**config.mk**
```make
export PLATFORM = asap7
export DESIGN_NAME = alu_cmd_sequencer
export DESIGN_NICKNAME = d
export VERILOG_FILES = /design/src/rtl/alu_cmd_sequencer.sv
export SDC_FILE = /design/constraint.sdc
export NUM_CORES = 1
export LEC_CHECK = 0
export BUFFER_PORTS_ARGS = -buffer_cell BUFx3_ASAP7_75t_R
export CORE_MARGIN = 1.5
export CORE_UTILIZATION = 60
export CORNER = WC
export CTS_BUF_LIST = BUFx8_ASAP7_75t_R
export DETAILED_ROUTE_END_ITERATION = 6
export PLACE_DENSITY_LB_ADDON = 0.08
export SLEW_MARGIN = 20
export SYNTH_ARGS = -nofsm -noshare
export SYNTH_HDL_FRONTEND = slang
export SYNTH_SLANG_ARGS = --single-unit
```
**constraint.sdc**
```tcl
# times in ps, capacitances in fF
create_clock -name clk -period 420 [get_ports clk]
set_input_delay 84 -clock clk [delete_from_list [all_inputs] [get_ports clk]]
set_output_delay 84 -clock clk [all_outputs]
set_load 5 [all_outputs]
```
**src/rtl/alu_cmd_sequencer.sv**
```systemverilog
// rtl/alu_cmd_sequencer.sv - command FIFO and issue sequencer for the 8-bit multi-cycle ALU
//
// Purpose: queues ALU requests, issues them one at a time while holding the
// operands stable, and returns each result through a valid/ready response register.
// A NOP is answered locally without starting the ALU. A watchdog turns a missing
// alu_done into an error response.
//
// Ports:
//   clk, reset                       clock; synchronous active-high reset
//   cmd_valid/cmd_ready              command handshake (ready = FIFO not full)
//   cmd_a, cmd_b, cmd_op             operands and opcode of the offered command
//   rsp_valid/rsp_ready              response handshake
//   rsp_result, rsp_op, rsp_err      captured result, its opcode, watchdog flag
//   alu_start, alu_a, alu_b, alu_op  ALU request (start is a one-cycle pulse)
//   alu_result, alu_done             ALU completion (combinational, one cycle)
//   busy                             FIFO non-empty or a command in flight

module alu_cmd_sequencer #(
   parameter int DEPTH   = 4,
   parameter int TIMEOUT = 15
) (
   input  logic        clk,
   input  logic        reset,
   input  logic        cmd_valid,
   output logic        cmd_ready,
   input  logic [7:0]  cmd_a,
   input  logic [7:0]  cmd_b,
   input  logic [2:0]  cmd_op,
   output logic        rsp_valid,
   input  logic        rsp_ready,
   output logic [15:0] rsp_result,
   output logic [2:0]  rsp_op,
   output logic        rsp_err,
   output logic        alu_start,
   output logic [7:0]  alu_a,
   output logic [7:0]  alu_b,
   output logic [2:0]  alu_op,
   input  logic [15:0] alu_result,
   input  logic        alu_done,
   output logic        busy
);

   localparam int PW = $clog2(DEPTH);
   localparam int CW = $clog2(DEPTH + 1);
   localparam int WW = $clog2(TIMEOUT + 1);

   typedef enum logic [1:0] {
      S_IDLE  = 2'd0,
      S_ISSUE = 2'd1,
      S_WAIT  = 2'd2,
      S_RESP  = 2'd3
   } state_t;

   state_t state, state_nx;

   logic [7:0]    fifo_a  [DEPTH];
   logic [7:0]    fifo_b  [DEPTH];
   logic [2:0]    fifo_op [DEPTH];
   logic [PW-1:0] wr_ptr, rd_ptr;
   logic [CW-1:0] count;
   logic [WW-1:0] wdog;
   logic          push, pop, head_nop, wdog_expired;

   assign cmd_ready    = (count != CW'(DEPTH));
   assign push         = cmd_valid && cmd_ready;
   // Pops only happen in IDLE, so a response sitting in RESP blocks the queue.
   assign pop          = (state == S_IDLE) && (count != '0);
   assign head_nop     = (fifo_op[rd_ptr] == 3'b000);
   assign wdog_expired = (wdog == WW'(TIMEOUT));

   always_ff @(posedge clk) begin
      if (reset) begin
         state <= S_IDLE;
      end else begin
         state <= state_nx;
      end
   end

   always_comb begin
      state_nx  = state;
      alu_start = 1'b0;
      rsp_valid = 1'b0;
      busy      = (count != '0) || (state != S_IDLE);
      case (state)
         S_IDLE: begin
            // The ALU never raises done for op 000, so a NOP skips straight to RESP.
            if (pop) begin
               state_nx = head_nop ? S_RESP : S_ISSUE;
            end
         end
         S_ISSUE: begin
            alu_start = 1'b1;
            state_nx  = S_WAIT;
         end
         S_WAIT: begin
            if (alu_done || wdog_expired) begin
               state_nx = S_RESP;
            end
         end
         S_RESP: begin
            rsp_valid = 1'b1;
            if (rsp_ready) begin
               state_nx = S_IDLE;
            end
         end
         default: state_nx = S_IDLE;
      endcase
   end

   // FIFO storage carries no reset; emptiness is tracked by count alone.
   always_ff @(posedge clk) begin
      if (push) begin
         fifo_a[wr_ptr]  <= cmd_a;
         fifo_b[wr_ptr]  <= cmd_b;
         fifo_op[wr_ptr] <= cmd_op;
      end
   end

   always_ff @(posedge clk) begin
      if (reset) begin
         wr_ptr     <= '0;
         rd_ptr     <= '0;
         count      <= '0;
         wdog       <= '0;
         alu_a      <= '0;
         alu_b      <= '0;
         alu_op     <= '0;
         rsp_result <= '0;
         rsp_op     <= '0;
         rsp_err    <= 1'b0;
      end else begin
         if (push) begin
            wr_ptr <= wr_ptr + PW'(1);
         end
         // Operands change only here; the ALU works from these live values
         // from ISSUE through RESP.
         if (pop) begin
            rd_ptr     <= rd_ptr + PW'(1);
            alu_a      <= fifo_a[rd_ptr];
            alu_b      <= fifo_b[rd_ptr];
            alu_op     <= fifo_op[rd_ptr];
            rsp_op     <= fifo_op[rd_ptr];
            rsp_result <= '0;
            rsp_err    <= 1'b0;
         end
         case ({push, pop})
            2'b10:   count <= count + CW'(1);
            2'b01:   count <= count - CW'(1);
            default: count <= count;
         endcase
         if (state == S_ISSUE) begin
            wdog <= '0;
         end else if (state == S_WAIT) begin
            wdog <= wdog + WW'(1);
            // done wins over an expiring watchdog in the same cycle
            if (alu_done) begin
               rsp_result <= alu_result;
               rsp_err    <= 1'b0;
            end else if (wdog_expired) begin
               rsp_result <= '0;
               rsp_err    <= 1'b1;
            end
         end
      end
   end

endmodule

```
==> flow_metrics.py, run 1 <==
metrics = {
    "routing": {
        "wire_per_inst_um": 1.74,
        "vias": 5496,
        "drt-initial-drc-count": 122,
        "drt_pass1_iterations": 2,
        "ant_nets": 0,
        "via_per_inst": 6.49,
        "routed_wl_um": 1480,
        "drc_errors": 0,
    },
    "setup_path": {
        "arrival_ps": 475,
        "path_class": "reg -> reg",
        "critPathLaunchType": "register",
        "slowest_delay_ps": 91,
        "slowest_stage": "OR3x2",
        "crit_path_cell_trace": "BUFx2, BUFx2, NAND2x2, NOR2x2, OR3x2, OA21x2, NOR2x2",
        "critPathLaunch": "state[0]$_SDFFE_PP0P_",
        "cp-end-kind": "register",
        "cp.required_ps": 485,
        "reg2reg_depth": 7,
        "cp_max_fo": 16,
        "reg2reg_setup_slack_ps": 10,
        "worstReg2RegStart": "state[0]$_SDFFE_PP0P_",
        "regToRegEndpoint": "rsp_result[0]$_SDFF_PP0_",
    },
    "clock_network": {
        "worstSkewPairLatency_ps": 88,
        "clockBufferDepth": 2,
        "cts_sinks": 127,
        "clkSlewWorstSetupHoldPaths_ps": 22,
        "h-tree-depth": 4,
        "cts_root_buf": "BUFx8",
        "cts_tree": "built",
        "cts_made_buffers": 17,
        "postCtsHoldBufs": 0,
    },
    "timing": {
        "finalHoldViolations": 0,
        "max_slew.worst_pin.slew_ps": 145,
        "setup_violations": 0,
        "min_period_ps": 410,
        "fin_crit_sh_pct": 97.6,
        "maxSlewHeadroom_pct": 54.6,
        "report.final.slew_viol_count": 0,
        "finClkSkew_ps": 5.09,
        "fmax_mhz": 2440,
        "fin_setup_tns_ps": 0,
        "rsz0062_at_grt": "true",
    },
    "hold_path": {
        "min_from": "cmd_b[5]",
        "hold_path_end": "fifo_b[1][5]$_DFFE_PP_",
        "min_path_type": "in -> reg",
        "min_path_cells": 2,
    },
    "power_and_ir_drop": {
        "p_leak_nw": 1280,
        "vdd_drop_max_v": 0.00520,
        "finalPower_mw": 1.25,
        "p_per_area_mw_per_mm2": 12800,
    },
    "floorplan": {
        "pin_count": 83,
        "start_util_pct": 61.9,
        "die_area_um2": 224,
        "die_w_um": 15.0,
        "fp-row-count": 43,
        "design.core.area_um2": 139,
        "die-height_um": 15.0,
    },
    "finish": {
        "drive_gt1_share_pct": 39.2,
        "fin_util_pct": 70.5,
        "ff_latch_area_um2": 37.1,
        "antenna-diode-count": 0,
        "fillers": 744,
        "multiInputGateArea_um2": 39.3,
        "layout.cells.non_filler": 847,
        "areaGrowthSynthToFinish_pct": 14.0,
        "nets": 789,
        "stdcell_area_um2": 97.7,
    },
    "synthesis": {
        "yosysSeqAreaShare_pct": 43.2,
        "synth_area_um2": 85.7,
        "synth.distinct_cells": 33,
        "yosys.cell_count.top_type": "DFFHQNx1",
        "yosysWarnings": 1,
        "netlist.top_cell.by_area": "DFFHQNx1",
        "synth_area_leaders": "DFFHQNx1 43%, NOR2x1 9.1%, AO21x1 6.8%",
        "synth-async-reset-ratio_pct": 0,
        "syn_avg_cell_area_um2": 0.129,
        "synthFlopType": "DFFHQNx1",
        "ys_seq_elements": 127,
        "netlist_instances": 665,
        "synth_top_area_share_pct": 43.2,
        "syn_nets": 705,
        "yosys-top-cells-count": "127 x DFFHQNx1, 89 x NOR2x1, 87 x INVx1",
    },
    "global_route": {
        "grt_max_degree": 40,
        "first_global_vias": 5154,
        "grt_overflow_total": 0,
        "grt_pass1_wl_um": 2380,
        "track_usage_pct": 8.07,
    },
    "placement": {
        "dpl_cell_area_um2": 92.5,
        "numPortBuffers": 82,
        "dp.cells": 810,
        "gp_congestion": 0.533,
        "dpl.hpwl_um": 1050,
    },
    "job": {
        "cap_violations": 0,
    },
    "status": {
        "outcome": "finished clean",
    },
}
through the flow:
stage,setup slack (ps),hold WS (ps)
floorplan,32.3,96.7
global placement,34.6,102
detailed placement,30.0,101
CTS,0.675,28.3
global route,-1.84,26.4
finish,9.96,31.7
worst max path at each step:
stage	end	slack (ps)	cells after the start
detailed placement	rsp_result[14]$_SDFF_PP0_	30	5
CTS	busy	0.7	4
global route	busy	-2	4
floorplan	rsp_result[11]$_SDFF_PP0_	32	7
finish	rsp_result[0]$_SDFF_PP0_	10	7
global placement	rsp_result[0]$_SDFF_PP0_	35	5
cells in the final DEF (no fill, tap or decap), drive strengths merged, types with 3 or more instances in the layout:
cell type	count
DFFHQN	127
OR3	11
OA21	42
AOI211	3
NAND2	55
BUF	137
XNOR2	7
INV	97
AND3	14
AND4	3
OA211	36
OR4	5
OR2	3
AO21	95
NOR2	100
AND2	20
AOI21	3
critical path: cells and delay by family, from the launching register on:
kind / cells / cell delay, ps
buffers and inverters: 2 / 74
AOI/OAI and AO/OA: 1 / 58
and+or+nand+nor: 4 / 163
DFF: 1 / 90
where the power goes:
group / internal (mW) / switching [mW] / leakage [nW] / total [mW]
Combinational: 0.259 / 0.246 / 835 / 0.506
Sequential: 0.445 / 0.0580 / 369 / 0.503
Clock: 0.142 / 0.100 / 79.0 / 0.243
timing repair:
action                                  CTS  global route
pin swaps                                 1             1
cloned                                    0             0
endpoints found under the setup margin    3             2
gates resized for setup                   2             5
setup buffers                             2             4
state kept, by name, indices dropped and copies added (netlist names), named ones only:
register / count
alu_op: 3
fifo_b: 32
rsp_result: 16
alu_b: 8
rd_ptr: 2
state: 2
rsp_err: 1
fifo_a: 32
wdog: 4
alu_a: 8
wr_ptr: 2
count: 3
fifo_op: 12
area by class of cell:
cell class                 count  share of cell area (%)
multi-input combinational    400                    40.2
sequential                   127                    38.0
timing repair buffer         115                    10.8
inverter                      88                    3.99
clock buffer                  22                    3.94
tap                           86                    2.57
clock inverter                 9                   0.537
kinds of logic after synthesis:
logic type,share of synthesized area (%)
buf+inv,11.2
xor+xnor,1.33
simple gates,22.9
compound gates,21.4
flops,43.2
routing by layer:
| metal | vias to the layer above | wire [µm] | global-route usage (%) |
|---|---|---|---|
| M7 | - | 0 | 0 |
| M6 | 0 | 0 | 0 |
| M5 | 0 | 48 | 2.84 |
| M4 | 58 | 111 | 2.69 |
| M3 | 243 | 713 | 16.4 |
| M2 | 2896 | 601 | 17.4 |
| M1 | 2299 | - | - |
Power figures use the tool's default switching activity.
==> inputs of run 2 (changes only) <==
Settings changed: ABC_AREA from default to 1.
==> flow_metrics.py, run 2 <==
metrics = {
    "floorplan": {
        "start_util_pct": 62.1,
        "die-height_um": 15.0,
        "pin_count": 83,
        "die_area_um2": 224,
        "fp-row-count": 43,
        "design.core.area_um2": 139,
        "die_w_um": 15.0,
    },
    "routing": {
        "via_per_inst": 6.58,
        "drc_errors": 0,
        "drt-initial-drc-count": 70,
        "drt_pass1_iterations": 2,
        "vias": 5553,
        "wire_per_inst_um": 1.74,
        "routed_wl_um": 1470,
        "ant_nets": 0,
    },
    "timing": {
        "setup_violations": 0,
        "fin_crit_sh_pct": 97.6,
        "rsz0062_at_grt": "true",
        "report.final.slew_viol_count": 0,
        "max_slew.worst_pin.slew_ps": 187,
        "maxSlewHeadroom_pct": 41.6,
        "finalHoldViolations": 0,
        "min_period_ps": 410,
        "fmax_mhz": 2440,
        "finClkSkew_ps": 5.53,
    },
    "placement": {
        "dpl_cell_area_um2": 93.4,
        "numPortBuffers": 82,
        "dpl.hpwl_um": 1070,
        "gp_congestion": 0.546,
    },
    "power_and_ir_drop": {
        "p_leak_nw": 1210,
        "p_per_area_mw_per_mm2": 12600,
        "vdd_drop_max_v": 0.00561,
    },
    "setup_path": {
        "cp.required_ps": 336,
        "regToRegEndpoint": "fifo_b[3][5]$_DFFE_PP_",
        "critPathLaunchType": "register",
        "arrival_ps": 326,
        "critPathLaunch": "count[0]$_SDFFE_PP0P_",
        "reg2reg_depth": 8,
        "cp_max_fo": 3,
        "path_class": "reg -> out",
        "critical_path.endpoint": "busy",
        "worstReg2RegStart": "count[0]$_SDFFE_PP0P_",
        "cp-end-kind": "primary output",
        "reg2reg_setup_slack_ps": 17,
    },
    "synthesis": {
        "yosys-top-cells-count": "127 x DFFHQNx1, 93 x AOI21x1, 87 x NOR2x1",
        "ys_seq_elements": 127,
        "synth_top_area_share_pct": 43.1,
        "synthFlopType": "DFFHQNx1",
        "synth.distinct_cells": 27,
        "yosys.cell_count.top_type": "DFFHQNx1",
        "yosysWarnings": 1,
        "netlist_instances": 658,
        "yosysSeqAreaShare_pct": 43.1,
        "synth_area_leaders": "DFFHQNx1 43%, AOI21x1 13%, NOR2x1 8.8%",
        "syn_nets": 698,
        "synth-async-reset-ratio_pct": 0,
        "syn_avg_cell_area_um2": 0.131,
        "synth_area_um2": 86.0,
        "netlist.top_cell.by_area": "DFFHQNx1",
    },
    "global_route": {
        "first_global_vias": 5416,
        "grt_max_degree": 49,
        "grt_pass1_wl_um": 2450,
        "track_usage_pct": 8.23,
        "grt_overflow_total": 0,
    },
    "clock_network": {
        "h-tree-depth": 4,
        "clockBufferDepth": 2,
        "cts_made_buffers": 17,
        "cts_sinks": 127,
        "clkSlewWorstSetupHoldPaths_ps": 20,
        "cts_root_buf": "BUFx8",
        "worstSkewPairLatency_ps": 88,
        "cts_tree": "built",
        "postCtsHoldBufs": 0,
    },
    "finish": {
        "antenna-diode-count": 0,
        "nets": 785,
        "stdcell_area_um2": 98.6,
        "areaGrowthSynthToFinish_pct": 14.6,
        "final_cell_mix": "126 x DFFHQNx1, 93 x AOI21x1, 86 x NOR2x1, 86 x BUFx3, 82 x INVx1",
        "top_regs": "fifo_a x32, fifo_b x32, rsp_result x16",
        "drive_gt1_share_pct": 26.4,
        "final_common_cell": "DFFHQNx1",
        "fin_util_pct": 71.1,
    },
    "hold_path": {
        "min_path_type": "in -> reg",
        "min_path_cells": 3,
    },
    "job": {
        "cap_violations": 0,
    },
    "status": {
        "outcome": "finished clean",
    },
}
run 2: cell count changes after synthesis, sizes merged, moves of 4 or more:
cell	delta
INV	-7
OR4	-4
OAI21	+27
AND2	-10
XNOR2	-6
AOI21	+90
OA22	+7
OA21	-11
NOR2	-12
NAND2	+20
BUF	-9
OA211	-35
AO21	-51
run 2: cell families (layout without fill, tap and decap cells):
logic type      count (synthesis)  after routing  share of synthesized area [%]
compound gates                206            206                           26.3
xor+xnor                        1              1                          0.186
buf+inv                       122            222                           9.17
flops                         127            127                           43.1
simple gates                  202            202                           21.3
run 2: worst min-delay path by stage:
stage | startpoint | end
6_report | cmd_b[6] | fifo_b[2][6]$_DFFE_PP_
5_1_grt | alu_result[0] | rsp_result[0]$_SDFF_PP0_
4_1_cts | cmd_b[6] | fifo_b[2][6]$_DFFE_PP_
3_5_place_dp | fifo_a[3][3]$_DFFE_PP_ | fifo_a[3][3]$_DFFE_PP_
3_3_place_gp | fifo_a[1][0]$_DFFE_PP_ | fifo_a[1][0]$_DFFE_PP_
2_1_floorplan | fifo_a[1][0]$_DFFE_PP_ | fifo_a[1][0]$_DFFE_PP_
run 2: through the flow:
| stage | TNS (ps) | hold slack (ps) | total power, mW | worst slack [ps] | cells |
|---|---|---|---|---|---|
| 2_1_floorplan | 0 | 73.7 | 0.902 | 26.4 | 658 |
| 3_3_place_gp | 0 | 75.5 | 0.980 | 34.9 | 806 |
| 3_5_place_dp | 0 | 76.6 | 0.987 | 26.0 | 806 |
| 4_1_cts | 0 | 26.8 | 1.24 | 1.42 | 843 |
| 5_1_grt | -2.73 | 25.4 | 1.29 | -2.73 | 844 |
| 6_report | 0 | 30.0 | 1.24 | 9.88 | 844 |
run 2: cell type report:
| cell class | count | area, µm² |
|---|---|---|
| sequential | 127 | 37.0 |
| multi-input combinational | 409 | 41.1 |
| clock buffer | 24 | 4.20 |
| clock inverter | 8 | 0.452 |
| timing repair buffer | 109 | 9.64 |
| fill | 713 | 40.0 |
| inverter | 81 | 3.57 |
| tap | 86 | 2.51 |
run 2: critical path, stage by stage (launching register included):
cell and delay (ps):
DFFHQNx1 84, NAND2x1 33, BUFx3 37, NOR2x2 18
NAND2x1 23, BUFx3 43
run 2: metal layers:
layer / vias to the layer above / track usage (%) / wire (µm)
M1: 2283 / - / -
M2: 2957 / 18.4 / 589
M3: 256 / 16.1 / 700
M4: 57 / 2.64 / 121
M5: 0 / 3.17 / 54
M6: 0 / 0 / 0
M7: - / 0 / 0
run 2: report_power, final:
group          total (mW)  internal (mW)  switching (mW)
combinational       0.509          0.224           0.284
clock               0.254          0.154          0.0999
sequential          0.479          0.429          0.0501
run 2: timing repair:
action,4_1_cts,5_1_grt
endpoints found under the setup margin,1,2
pin swaps,1,1
gates resized for setup,0,3
setup buffers,5,1
